File: src/rtl/disp_pkg.sv
// Shared types, glyph codes and the numeric glyph helper for the display sequencer.
package disp_pkg;

  typedef enum logic [2:0] {
    SECRET_J1         = 3'd0,
    SECRET_J2         = 3'd1,
    GUESS_J1          = 3'd2,
    GUESS_J2          = 3'd3,
    DISPLAY_RESULT_J1 = 3'd4,
    DISPLAY_RESULT_J2 = 3'd5,
    WIN               = 3'd6,
    FIM               = 3'd7
  } state_t;

  typedef enum logic [1:0] {
    D_BLANK,
    D_SHOW,
    D_HOLD,
    D_DONE
  } disp_fsm_t;

  localparam logic [5:0] GLY_BLANK = 6'b100000;
  localparam logic [5:0] GLY_J     = 6'b001011;
  localparam logic [5:0] GLY_S     = 6'b000101;
  localparam logic [5:0] GLY_E     = 6'b001110;
  localparam logic [5:0] GLY_T     = 6'b000111;
  localparam logic [5:0] GLY_U     = 6'b001100;
  localparam logic [5:0] GLY_P     = 6'b001101;
  localparam logic [5:0] GLY_G     = 6'b000110;
  localparam logic [5:0] GLY_O     = 6'b000000;
  localparam logic [5:0] GLY_A     = 6'b001010;
  localparam logic [5:0] GLY_B     = 6'b001000;
  localparam logic [5:0] GLY_L     = 6'b001001;
  localparam logic [5:0] GLY_Y     = 6'b000100;
  localparam logic [5:0] GLY_F     = 6'b010000;
  localparam logic [5:0] GLY_I     = 6'b010001;
  localparam logic [5:0] GLY_M     = 6'b010010;
  localparam logic [5:0] GLY_DASH  = 6'b010011;

  function automatic logic [5:0] num_glyph(input logic [3:0] v);
    return (v > 4'd9) ? GLY_DASH : {2'b00, v};
  endfunction

endpackage

File: src/rtl/disp_tick_gen.sv
// Tick prescaler: one-cycle tick every TICK_DIV clocks, restartable by clr.
module disp_tick_gen #(
  parameter int unsigned TICK_DIV = 50000
) (
  input  logic clock,
  input  logic reset,
  input  logic clr,
  output logic tick
);

  localparam int unsigned CW = $clog2(TICK_DIV);
  localparam logic [CW-1:0] LAST = CW'(TICK_DIV - 1);

  logic [CW-1:0] tick_cnt;

  always_ff @(posedge clock) begin
    if (reset || clr) begin
      tick_cnt <= '0;
    end else if (tick_cnt == LAST) begin
      tick_cnt <= '0;
    end else begin
      tick_cnt <= tick_cnt + CW'(1);
    end
  end

  assign tick = (tick_cnt == LAST);

endmodule

File: src/rtl/display_sequencer.sv
// Registered game-state to glyph-bus sequencer with timed result hold and done pulse.
// Optional WIN blinking is enabled by defining DISP_BLINK_EN.
module display_sequencer
  import disp_pkg::*;
#(
  parameter int unsigned N_DIGITS    = 8,
  parameter int unsigned TICK_DIV    = 50000,
  parameter int unsigned HOLD_TICKS  = 2000,
  parameter int unsigned BLINK_TICKS = 250
) (
  input  logic                    clock,
  input  logic                    reset,
  input  state_t                  current_state,
  input  logic [3:0]              bulls,
  input  logic [3:0]              cows,
  output logic [6*N_DIGITS-1:0]   digits,
  output logic                    msg_done,
  output logic                    busy
);

  localparam int unsigned HOLD_EFF = (HOLD_TICKS == 0) ? 1 : HOLD_TICKS;
  localparam int unsigned HW = $clog2(HOLD_EFF + 1);
  localparam logic [HW-1:0] HOLD_LAST = HW'(HOLD_EFF - 1);

  if (N_DIGITS < 8) begin : g_bad_n_digits
    $error("display_sequencer: N_DIGITS must be >= 8");
  end
  if (TICK_DIV < 2) begin : g_bad_tick_div
    $error("display_sequencer: TICK_DIV must be >= 2");
  end
  if (BLINK_TICKS < 1) begin : g_bad_blink_ticks
    $error("display_sequencer: BLINK_TICKS must be >= 1");
  end

  // d1 sits in the low six bits; "V" is drawn with the U glyph.
  function automatic logic [47:0] msg_rom(input state_t s, input logic [3:0] b,
                                          input logic [3:0] c);
    logic [5:0] n;
    n = (s == SECRET_J2 || s == GUESS_J2) ? num_glyph(4'd2) : num_glyph(4'd1);
    case (s)
      SECRET_J1, SECRET_J2:
        msg_rom = {GLY_P, GLY_U, GLY_T, GLY_E, GLY_S, GLY_BLANK, n, GLY_J};
      GUESS_J1, GUESS_J2:
        msg_rom = {GLY_S, GLY_S, GLY_E, GLY_U, GLY_G, GLY_BLANK, n, GLY_J};
      DISPLAY_RESULT_J1, DISPLAY_RESULT_J2:
        msg_rom = {GLY_A, GLY_U, GLY_BLANK, num_glyph(c), GLY_O, GLY_T, GLY_BLANK, num_glyph(b)};
      WIN:
        msg_rom = {GLY_E, GLY_Y, GLY_E, GLY_S, GLY_L, GLY_L, GLY_U, GLY_B};
      FIM:
        msg_rom = {GLY_BLANK, GLY_BLANK, GLY_BLANK, GLY_M, GLY_I, GLY_F, GLY_BLANK, GLY_BLANK};
      default:
        msg_rom = {8{GLY_BLANK}};
    endcase
  endfunction

  state_t               prev_state;
  logic                 prev_valid;
  logic [3:0]           snap_bulls;
  logic [3:0]           snap_cows;
  disp_fsm_t            fsm;
  logic [HW-1:0]        hold_cnt;
  logic                 tick;
  logic                 load;
  logic                 blank_nxt;
  state_t               eff_state;
  logic [3:0]           eff_bulls;
  logic [3:0]           eff_cows;
  logic [47:0]          rom;
  logic [6*N_DIGITS-1:0] digits_nxt;

  // prev_valid stands in for an out-of-range sentinel: all eight state codes are in use.
  assign load = !prev_valid || (current_state != prev_state);

  disp_tick_gen #(.TICK_DIV(TICK_DIV)) u_tick (
    .clock (clock),
    .reset (reset),
    .clr   (load),
    .tick  (tick)
  );

`ifdef DISP_BLINK_EN
  localparam int unsigned BW = $clog2(BLINK_TICKS + 1);
  localparam logic [BW-1:0] BLINK_LAST = BW'(BLINK_TICKS - 1);

  logic [BW-1:0] blink_cnt;
  logic          blink_off;
  logic          blink_flip;

  assign blink_flip = !load && (prev_state == WIN) && tick && (blink_cnt == BLINK_LAST);
  // Digits use the post-flip phase so each half-period is exactly BLINK_TICKS ticks long.
  assign blank_nxt  = load ? 1'b0 : (blink_off ^ blink_flip);

  always_ff @(posedge clock) begin
    if (reset || load) begin
      blink_cnt <= '0;
      blink_off <= 1'b0;
    end else if (prev_state == WIN && tick) begin
      blink_cnt <= blink_flip ? '0 : blink_cnt + BW'(1);
      blink_off <= blank_nxt;
    end
  end
`else
  assign blank_nxt = 1'b0;
`endif

  always_comb begin
    eff_state  = load ? current_state : prev_state;
    eff_bulls  = load ? bulls : snap_bulls;
    eff_cows   = load ? cows : snap_cows;
    rom        = msg_rom(eff_state, eff_bulls, eff_cows);
    digits_nxt = '0;
    for (int unsigned k = 0; k < 8; k++) begin
      digits_nxt[6*k +: 6] = blank_nxt ? GLY_BLANK : rom[6*k +: 6];
    end
    for (int unsigned k = 8; k < N_DIGITS; k++) begin
      digits_nxt[6*k +: 6] = GLY_BLANK;
    end
  end

  always_ff @(posedge clock) begin
    if (reset) begin
      prev_state <= SECRET_J1;
      prev_valid <= 1'b0;
      snap_bulls <= '0;
      snap_cows  <= '0;
      fsm        <= D_BLANK;
      hold_cnt   <= '0;
      digits     <= {N_DIGITS{GLY_BLANK}};
      msg_done   <= 1'b0;
      busy       <= 1'b0;
    end else begin
      prev_state <= current_state;
      prev_valid <= 1'b1;
      digits     <= digits_nxt;
      msg_done   <= 1'b0;
      if (load) begin
        snap_bulls <= bulls;
        snap_cows  <= cows;
        hold_cnt   <= '0;
        fsm        <= D_SHOW;
        busy       <= 1'b0;
      end else begin
        case (fsm)
          D_SHOW: begin
            if (prev_state == DISPLAY_RESULT_J1 || prev_state == DISPLAY_RESULT_J2) begin
              fsm  <= D_HOLD;
              busy <= 1'b1;
            end
          end
          D_HOLD: begin
            if (tick) begin
              if (hold_cnt == HOLD_LAST) begin
                fsm      <= D_DONE;
                msg_done <= 1'b1;
                busy     <= 1'b0;
              end else begin
                hold_cnt <= hold_cnt + HW'(1);
              end
            end
          end
          default: ;
        endcase
      end
    end
  end

endmodule
File: config.mk
export PLATFORM = asap7
export DESIGN_NAME = display_sequencer
export DESIGN_NICKNAME = d
export VERILOG_FILES = /design/src/rtl/disp_pkg.sv /design/src/rtl/disp_tick_gen.sv /design/src/rtl/display_sequencer.sv
export SDC_FILE = /design/constraint.sdc
export NUM_CORES = 1
export LEC_CHECK = 0
export BUFFER_PORTS_ARGS = -buffer_cell BUFx2_ASAP7_75t_R
export CORE_MARGIN = 1
export CORE_UTILIZATION = 54
export CORNER = BC
export CTS_BUF_LIST = BUFx8_ASAP7_75t_R
export DETAILED_ROUTE_END_ITERATION = 8
export PLACE_DENSITY = 0.75
export SYNTH_ARGS = -nofsm -noshare
export SYNTH_HDL_FRONTEND = slang
export SYNTH_SLANG_ARGS = --single-unit
export TNS_END_PERCENT = 20
File: constraint.sdc
# times in ps, capacitances in fF
create_clock -name clock -period 392 [get_ports clock]
set_input_delay 78.4 -clock clock [delete_from_list [all_inputs] [get_ports clock]]
set_output_delay 78.4 -clock clock [all_outputs]
set_load 10 [all_outputs]
==> results of run 1 <==
how the worst max path moves through the flow:
stage,startpoint,to,slack [ps],depth (start not counted)
after floorplan,current_state[1],digits[24],165,6
after detailed placement,current_state[2],digits[24],94,6
final,current_state[2],digits[25],137,6
after CTS,current_state[2],digits[25],139,6
after global placement,current_state[2],digits[24],97,6
after global routing,current_state[2],digits[25],131,6
per-layer routing:
metal  GRT usage  part of all wire
M3         0.137              0.43
M6             0                 0
M7             0                 0
M5        0.0258             0.045
M2         0.176              0.42
M4        0.0342              0.10
synthesized netlist by cell type (all sizes together):
master	count	share of area
INV	67	0.064
TIELO	1	0.00095
OR5	5	0.013
AND2	16	0.032
BUF	28	0.046
AND4	6	0.014
XOR2	4	0.014
AOI21	5	0.013
NAND2	25	0.047
OA21	11	0.024
XNOR2	4	0.015
OA211	2	0.0051
OAI21	5	0.013
AO31	2	0.010
NOR3	2	0.0070
DFFHQN	72	0.46
AND3	25	0.047
AO32	1	0.0025
AND5	6	0.015
NOR2	19	0.036
OR3	17	0.032
AO21	15	0.028
OA31	1	0.0047
OR2	8	0.015
AOI211	1	0.0038
AO22	1	0.0028
OAI22	1	0.0032
OR4	16	0.035
where the power goes:
part,internal [W],switching [W],total (W)
clock,0.000114,0.000113,0.000227
combinational,0.0000269,0.0000613,0.0000882
sequential,0.000286,0.00000468,0.000290
total,0.000427,0.000179,0.000605
per-stage QoR:
stage | total power, W | instances | setup WS (ps)
CTS | 0.000607 | 482 | 139
global placement | 0.000387 | 466 | 96.5
detailed placement | 0.000387 | 466 | 94.2
finish | 0.000605 | 482 | 137
floorplan | 0.000373 | 370 | 165
global route | 0.000618 | 482 | 131
critical path, delay by kind of cell:
family | cells | cell delay (ps)
AOI/OAI and AO/OA | 1 | 10
xor gates and xnor gates | 1 | 31
buffers and inverters | 1 | 25
and+or+nand+nor | 3 | 132
registers in the layout (all words and copies together), names as in the netlist:
name and flops:
msg_done 1, u_tick.tick_cnt 16, prev_valid 1, hold_cnt 11
prev_state 3, digits 29, snap_cows 4, busy 1
snap_bulls 4, fsm 2
cell families (layout without fill, tap and decap cells):
family	count (synthesis)	in the layout	synth area share
AND/OR/NAND/NOR	145	145	0.294
other	1	5	0.000950
flip-flops	72	72	0.456
buffers and inverters	95	141	0.110
XOR/XNOR	8	8	0.0288
AO/OA/AOI/OAI	45	45	0.111
cell type report:
type / instances / area share
Timing Repair Buffer: 58 / 0.0809
Multi-Input combinational cell: 198 / 0.381
Sequential cell: 72 / 0.401
Clock buffer: 9 / 0.0300
Tap cell: 66 / 0.0367
Clock inverter: 7 / 0.0108
Inverter: 67 / 0.0559
Tie cell: 5 / 0.00417
==> results.ini, run 1 <==
[drt]
post-route-drc-count=0
wl_m2_um=318
drtIter0Drc=94
wirelength_um=761
vias=3041
dr_wl_m3_um=331
dr.pass1.iters=4
wl_m4_um=77
wl_per_cell_um=1.58
viasPerCell=6.31
drt.antenna.violating_nets=0

[cells_and_area]
drive_gt1_frac=0.288
register_area_sq_um=21.0
multi_input_area_sq_um=20.0
insertedDiodeCount=0
final_common_cell=DFFHQNx1
area_growth_pct=13.8
design_area_sq_um=52.4
final_nets=424
final_cell_mix=DFFHQNx1 (72), INVx1 (67), BUFx2 (57)
fillers=438
final_util=0.641

[critical_path]
worstPathMaxFanout=20
ff2ff_path_depth=5
reg2reg_from=prev_state[1]
crit_top_cell=OR4x1
start_kind=input port
cp-end-kind=flop
slowest_stage=OR4x1
cp_slowest_stage_delay_ps=69
required_ps=420
rrSetupSlack_ps=158
path_class=in2reg
r2r-end=digits[25]
path_cells=BUFx2 > XNOR2x2 > OR4x1 > OR4x1 > AND3x1 > OAI22x1
cp_data_arrival_time_ps=283

[sta]
hold-worst-slack_ps=40.0
fin_tns_setup_ps=0
finClkSkew_ps=2.72
rsz0062_at_grt=false
worst_pin_slew_ps=117
layout_min_cycle_time_ps=255
maxSlewHeadroom=0.634
fin_crit_sh=0.650
hold_viol=0
setup_viol=0
max_freq_mhz=3920
slew_violations=0

[placed_design]
dpl-instance-area_sq_um=50.3
place_congestion=0.545
place_hpwl_um=567
port_buffers=57

[synth]
syn_inst=366
synth_cell_types=34
ys_ff_latch=72
synth_seq_area_share=0.456
syn_area_per_cell_sq_um=0.126
synth_area_sq_um=46.0
yosysWarnings=1

[floorplan]
die_y_um=11.2
die_w_um=11.2
num_rows=33
pin_count=63
start_util=0.563
fp.dieArea_sq_um=126
core_area_sq_um=81.8

[global_route]
grt_overflow_total=0
grt_max_degree=21
grt_pass1_vias=2809
grtUsageTotal=0.0756
grt_pass1_wl_um=1230

[power]
leakage_nw=30.4
power_density_mw_per_mm2=11600
ir_worst_vdd_mv=3.13

[run_status]
status=completed

[min_path]
hold_depth=1
hold_start=hold_cnt[2]
hp-class=reg2reg
hold_path_end=hold_cnt[2]

[flow_run]
maxCapViolCount=0

[clocking]
cts.sinks=72
clk-insertion-delay-late_ps=40
ctsHoldBuffers=0
cts_setup_buffers=0
clockRootBuffer=BUFx8
htree_levels=3
cts.path.max_buffers=2
cts_tree=done
cts_made_buffers=9
post_cts_resized=0
clk_pin_slew_ps=14

Note: power is estimated with default switching activity, not from simulation.
==> inputs of run 2 (changes only) <==
==> constraint.sdc (replaced) <==
# times in ps, capacitances in fF
create_clock -name clock -period 265 [get_ports clock]
set_input_delay 53 -clock clock [delete_from_list [all_inputs] [get_ports clock]]
set_output_delay 53 -clock clock [all_outputs]
set_load 10 [all_outputs]
==> results.ini, run 2 (same netlist as run 1, synthesis figures left out) <==
[floorplan]
num_rows=33
core_area_sq_um=81.8
start_util=0.563
pin_count=63
fp.dieArea_sq_um=126
die_y_um=11.2
die_w_um=11.2

[drt]
viasPerCell=6.31
vias=3081
drtIter0Drc=107
post-route-drc-count=0
dr.pass1.iters=3
drt.antenna.violating_nets=0
wl_per_cell_um=1.60
wirelength_um=781

[placed_design]
place_hpwl_um=583
port_buffers=57
place_congestion=0.566
placedCellCount=472

[critical_path]
critical_path.startpoint=prev_state[1]
cp-end-kind=flop
path_class=reg2reg
path_delay_family=simple AND/OR/NAND/NOR gates
r2r-end=u_tick.tick_cnt[4]
cp_data_arrival_time_ps=244
crit_top_cell=AND2x2
path_cells=XOR2x2 > AND4x2 > AND2x2 > AND2x2 > AND3x1
path_buf_inv=0
slowest_stage=DFFHQNx1
start_kind=flop
rrSetupSlack_ps=54
reg2reg_from=prev_state[1]
cp_slowest_stage_delay_ps=46
worstPathMaxFanout=15
required_ps=298
ff2ff_path_depth=5

[cells_and_area]
top_regs=digits: 29 flops, u_tick.tick_cnt: 16 flops, hold_cnt: 11 flops
final_nets=430
multi_input_area_sq_um=20.0
fillers=438
instances_no_fill=488
area_growth_pct=16.3
regMostFlops=digits
drive_gt1_frac=0.299
largest_reg_flops=29
final_common_cell=DFFHQNx1
insertedDiodeCount=0
register_area_sq_um=21.0
final_cell_mix=DFFHQNx1 (72), INVx1 (67), BUFx2 (57)

[sta]
maxSlewHeadroom=0.827
rsz0062_at_grt=false
setup_viol=0
fin_tns_setup_ps=0
layout_min_cycle_time_ps=211
max_freq_mhz=4730
worst_pin_slew_ps=55.2
hold_viol=0
finClkSkew_ps=2.55
slew_violations=0
fin_crit_sh=0.798

[clocking]
post_cts_resized=0
ctsHoldBuffers=0
htree_levels=3
clk_pin_slew_ps=13
cts_tree=done
cts_made_buffers=9
clockRootBuffer=BUFx8
cts.path.max_buffers=2
cts.sinks=72
cts_setup_buffers=0
clk-insertion-delay-late_ps=41

[power]
switchingPower_w=0.000284
power_density_mw_per_mm2=17200
combinationalPowerShare=0.144
leakage_nw=31.2
sequentialPowerShare=0.464
pwr-share-clk=0.392
p_sw_frac=0.308
ir_worst_vdd_mv=5.19
p_int_w=0.000639

[run_status]
status=completed

[min_path]
hold_path_end=digits[17]
hp-class=in2reg
hold_depth=2
hold_start=current_state[2]

[flow_run]
maxCapViolCount=0

[global_route]
grt_pass1_wl_um=1300
grt_max_degree=17
grt_overflow_total=0
grt_pass1_vias=2949
grtUsageTotal=0.0790

==> run 2: per-stage QoR <==
stage | area [sq um] | worst slack, ps | power, W | hold slack, ps | util
floorplan | 46.2 | 63.7 | 0.000552 | 37.7 | -
global placement | 50.8 | 20.6 | 0.000574 | 39.2 | 0.621
detailed placement | 50.8 | 18.9 | 0.000575 | 38.8 | 0.621
CTS | 53.5 | 54.8 | 0.000927 | 29.2 | 0.655
global route | 53.5 | 48.5 | 0.000942 | 28.9 | 0.655
finish | 53.5 | 53.6 | 0.000923 | 30.0 | 0.655
==> run 2: final cells by class <==
| class | instances | area share |
|---|---|---|
| multi-input cells | 198 | 0.373 |
| repair buffers | 64 | 0.0891 |
| clock inverters | 7 | 0.0218 |
| flip-flops and latches | 72 | 0.392 |
| well taps | 66 | 0.0359 |
| clock buffers | 9 | 0.0294 |
| inverters | 67 | 0.0547 |
| tie cells | 5 | 0.00408 |
==> run 2: worst max-delay path by stage <==
stage,slack (ps),to,cells after the start
global route,49,u_tick.tick_cnt[9],5
global placement,21,u_tick.tick_cnt[6],6
floorplan,64,digits[24],6
detailed placement,19,u_tick.tick_cnt[14],6
finish,54,u_tick.tick_cnt[4],5
CTS,55,u_tick.tick_cnt[14],5
==> run 2: layer usage <==
layer  global-route usage  wire, um  up-vias
M1                      -         -     1273
M2                  0.177       316     1613
M3                  0.148       351      158
M4                 0.0307        76       37
M5                 0.0328        36        0
M6                      0         0        0
M7                      0         0        -
==> run 2: worst register-to-register path, delay by kind of cell (launching register included) <==
family	cells	stage delay, ps
AND/OR/NAND/NOR	4	129
flip-flops	1	46
XOR/XNOR	1	30
==> run 2: power groups by stage <==
stage / Sequential [W] / Clock, W / Combinational (W)
after global placement: 0.000442 / 0 / 0.000132
after detailed placement: 0.000442 / 0 / 0.000133
after floorplan: 0.000441 / 0 / 0.000111
final: 0.000429 / 0.000362 / 0.000133
after global routing: 0.000429 / 0.000375 / 0.000137
after CTS: 0.000429 / 0.000364 / 0.000133
==> inputs of run 3 (changes only) <==
--- a/config.mk
+++ b/config.mk
@@ -5,13 +5,14 @@
 export SDC_FILE = /design/constraint.sdc
 export NUM_CORES = 1
 export LEC_CHECK = 0
+export ABC_AREA = 1
 export BUFFER_PORTS_ARGS = -buffer_cell BUFx2_ASAP7_75t_R
 export CORE_MARGIN = 1
-export CORE_UTILIZATION = 54
+export CORE_UTILIZATION = 53
 export CORNER = BC
 export CTS_BUF_LIST = BUFx8_ASAP7_75t_R
 export DETAILED_ROUTE_END_ITERATION = 8
-export PLACE_DENSITY = 0.75
+export PLACE_DENSITY = 0.77
 export SYNTH_ARGS = -nofsm -noshare
 export SYNTH_HDL_FRONTEND = slang
 export SYNTH_SLANG_ARGS = --single-unit
==> constraint.sdc (replaced) <==
# times in ps, capacitances in fF
create_clock -name clock -period 170 [get_ports clock]
set_input_delay 34 -clock clock [delete_from_list [all_inputs] [get_ports clock]]
set_output_delay 34 -clock clock [all_outputs]
set_load 10 [all_outputs]
==> results.ini, run 3 <==
[run_status]
status=finished, violations left
violations=negative setup slack

[placed_design]
dp_slack_ps=-29.0
port_buffers=57
place_hpwl_um=656
place_congestion=0.514

[cells_and_area]
final_common_cell=INVx1
drive_gt1_frac=0.383
area_growth_pct=25.5
register_area_sq_um=21.0
final_cell_mix=INVx1 (73), DFFHQNx1 (72), BUFx2 (57)
regMostFlops=digits
largest_reg_flops=29
top_regs=digits: 29 flops, u_tick.tick_cnt: 16 flops, hold_cnt: 11 flops
multi_input_area_sq_um=23.7
final_nets=518
final_util=0.690
insertedDiodeCount=0
fillers=486

[sta]
fin_tns_setup_ps=-254
max_freq_mhz=5440
fin_crit_sh=1.08
worst_pin_slew_ps=40.9
maxSlewHeadroom=0.872
rsz0062_at_grt=true
layout_min_cycle_time_ps=184
finClkSkew_ps=2.65
worst_slack_ps=-13.7
hold_viol=0
slew_violations=0
setup_viol=27

[drt]
dr_wl_m3_um=399
vias=3268
viasPerCell=5.64
post-route-drc-count=0
wl_m4_um=60
drt.antenna.violating_nets=0
drtIter0Drc=57
dr.pass1.iters=3
wl_m2_um=321
wirelength_um=820
wl_per_cell_um=1.42

[global_route]
grtUsageTotal=0.0784
grt_overflow_total=0
grt_pass1_vias=3345
grt_max_degree=14
grt_pass1_wl_um=1410

[synth]
synth-compound-area-share=0.144
yosysTopAreaCellShare=0.416
synth_commonest_cells=INVx1 (73), DFFHQNx1 (72), NOR2x1 (39)
synth_seq_area_share=0.416
yosys-top-cells-area=DFFHQNx1 (42%), NOR2x1 (6.8%), INVx1 (6.3%)
yosysWarnings=1
synth_cell_types=34
synthAdderAreaFrac=0
yosys.cell_count.top_type=INVx1
syn_area_per_cell_sq_um=0.128
yosys.area.top_type=DFFHQNx1
ys_ff_latch=72
synth_area_sq_um=50.5
syn_inst=394
async_flop_share=0
synth_comb_area_leader=simple AND/OR/NAND/NOR gates
synth-simple-area-share=0.280
synth_ff_type=DFFHQNx1
synth_xor_area_frac=0.0416

[min_path]
hp-class=in2reg
hold_start=cows[2]

[clocking]
htree_levels=3
clk_pin_slew_ps=13
cts.path.max_buffers=2
cts.sinks=72
cts_tree=done
ctsHoldBuffers=0
clk-insertion-delay-late_ps=41
clockRootBuffer=BUFx8
cts_made_buffers=9

[power]
leakage_nw=42.6
ir_worst_vdd_mv=7.39
p_total_w=0.00142
power_density_mw_per_mm2=22400

[floorplan]
die_y_um=11.8
fp.dieArea_sq_um=138
start_util=0.550
pin_count=63
core_area_sq_um=91.9
num_rows=35
die_w_um=11.8

[critical_path]
worstPathMaxFanout=4
reg2reg_from=prev_state[1]
rrSetupSlack_ps=-14
cp_data_arrival_time_ps=214
path_class=reg2reg
start_kind=flop
cp-end-kind=flop
critical_path.startpoint=prev_state[1]
required_ps=200

[flow_run]
maxCapViolCount=0

## run 3: cell count changes after synthesis, sizes merged, moves of 8 or more
cell	before	now
NOR2	19	42
AOI21	5	27
OAI21	5	21
OR3	17	1
OR4	16	3
NAND3	0	12
INV	67	75
NAND2	25	33
XOR2	4	12
## run 3: timing repair
| item | in CTS | in global routing |
|---|---|---|
| gates cloned | 1 | 0 |
| resized for setup | 13 | 3 |
| setup buffers | 5 | 0 |
| endpoints found under the setup margin | 38 | 45 |
| pin swaps | 6 | 2 |
## run 3: routing by layer
metal / track usage / part of all wire / vias to the layer above
M1: - / - / 1409
M2: 0.165 / 0.39 / 1683
M3: 0.156 / 0.49 / 128
M4: 0.0310 / 0.073 / 48
M5: 0.0324 / 0.048 / 0
M6: 0 / 0 / 0
M7: 0 / 0 / -
## run 3: critical path, cell delays in order, from the launching register on
cell and delay (ps):
DFFHQNx1 43, XOR2x1 23, NAND2x2 11, NOR2x2 12, BUFx4f 18, NAND2x1 10
OAI21x1 16, NAND2x2 16, AOI21x1 12, AOI21x1 11
## run 3: logic make-up (layout without fill, tap and decap cells)
logic type,after synthesis,after routing
and+or+nand+nor,139,139
buffers and inverters,104,215
DFF,72,72
AOI/OAI and AO/OA,65,65
xor gates and xnor gates,13,13
other,1,5
## run 3: final timing paths
check | to | cells past startpoint
setup / recovery | digits[25] | 9
setup reg to reg | digits[25] | 9
hold reg to reg | fsm[1] | 1
hold / removal | snap_cows[2] | 3
## run 3: through the flow
stage                     cells  area, sq um  hold WS (ps)
after floorplan             398         50.7          24.8
after global placement      558         60.0          39.9
after detailed placement    558         60.0          40.6
after CTS                   579         63.2          14.4
after global routing        579         63.4          15.7
final                       579         63.4          14.9
## run 3: area by class of cell
| class | instances | share of cell area |
|---|---|---|
| Timing Repair Buffer | 124 | 0.171 |
| Sequential cell | 72 | 0.331 |
| Multi-Input combinational cell | 217 | 0.374 |
| Tie cell | 5 | 0.00345 |
| Timing Repair inverter | 1 | 0.000920 |
| Clock inverter | 6 | 0.00874 |
| Inverter | 75 | 0.0527 |
| Clock buffer | 9 | 0.0249 |
| Tap cell | 70 | 0.0322 |
## run 3: power by group
group	switching [W]	internal (W)
combinational	0.000155	0.0000737
sequential	0.00000797	0.000659
clock	0.000260	0.000263
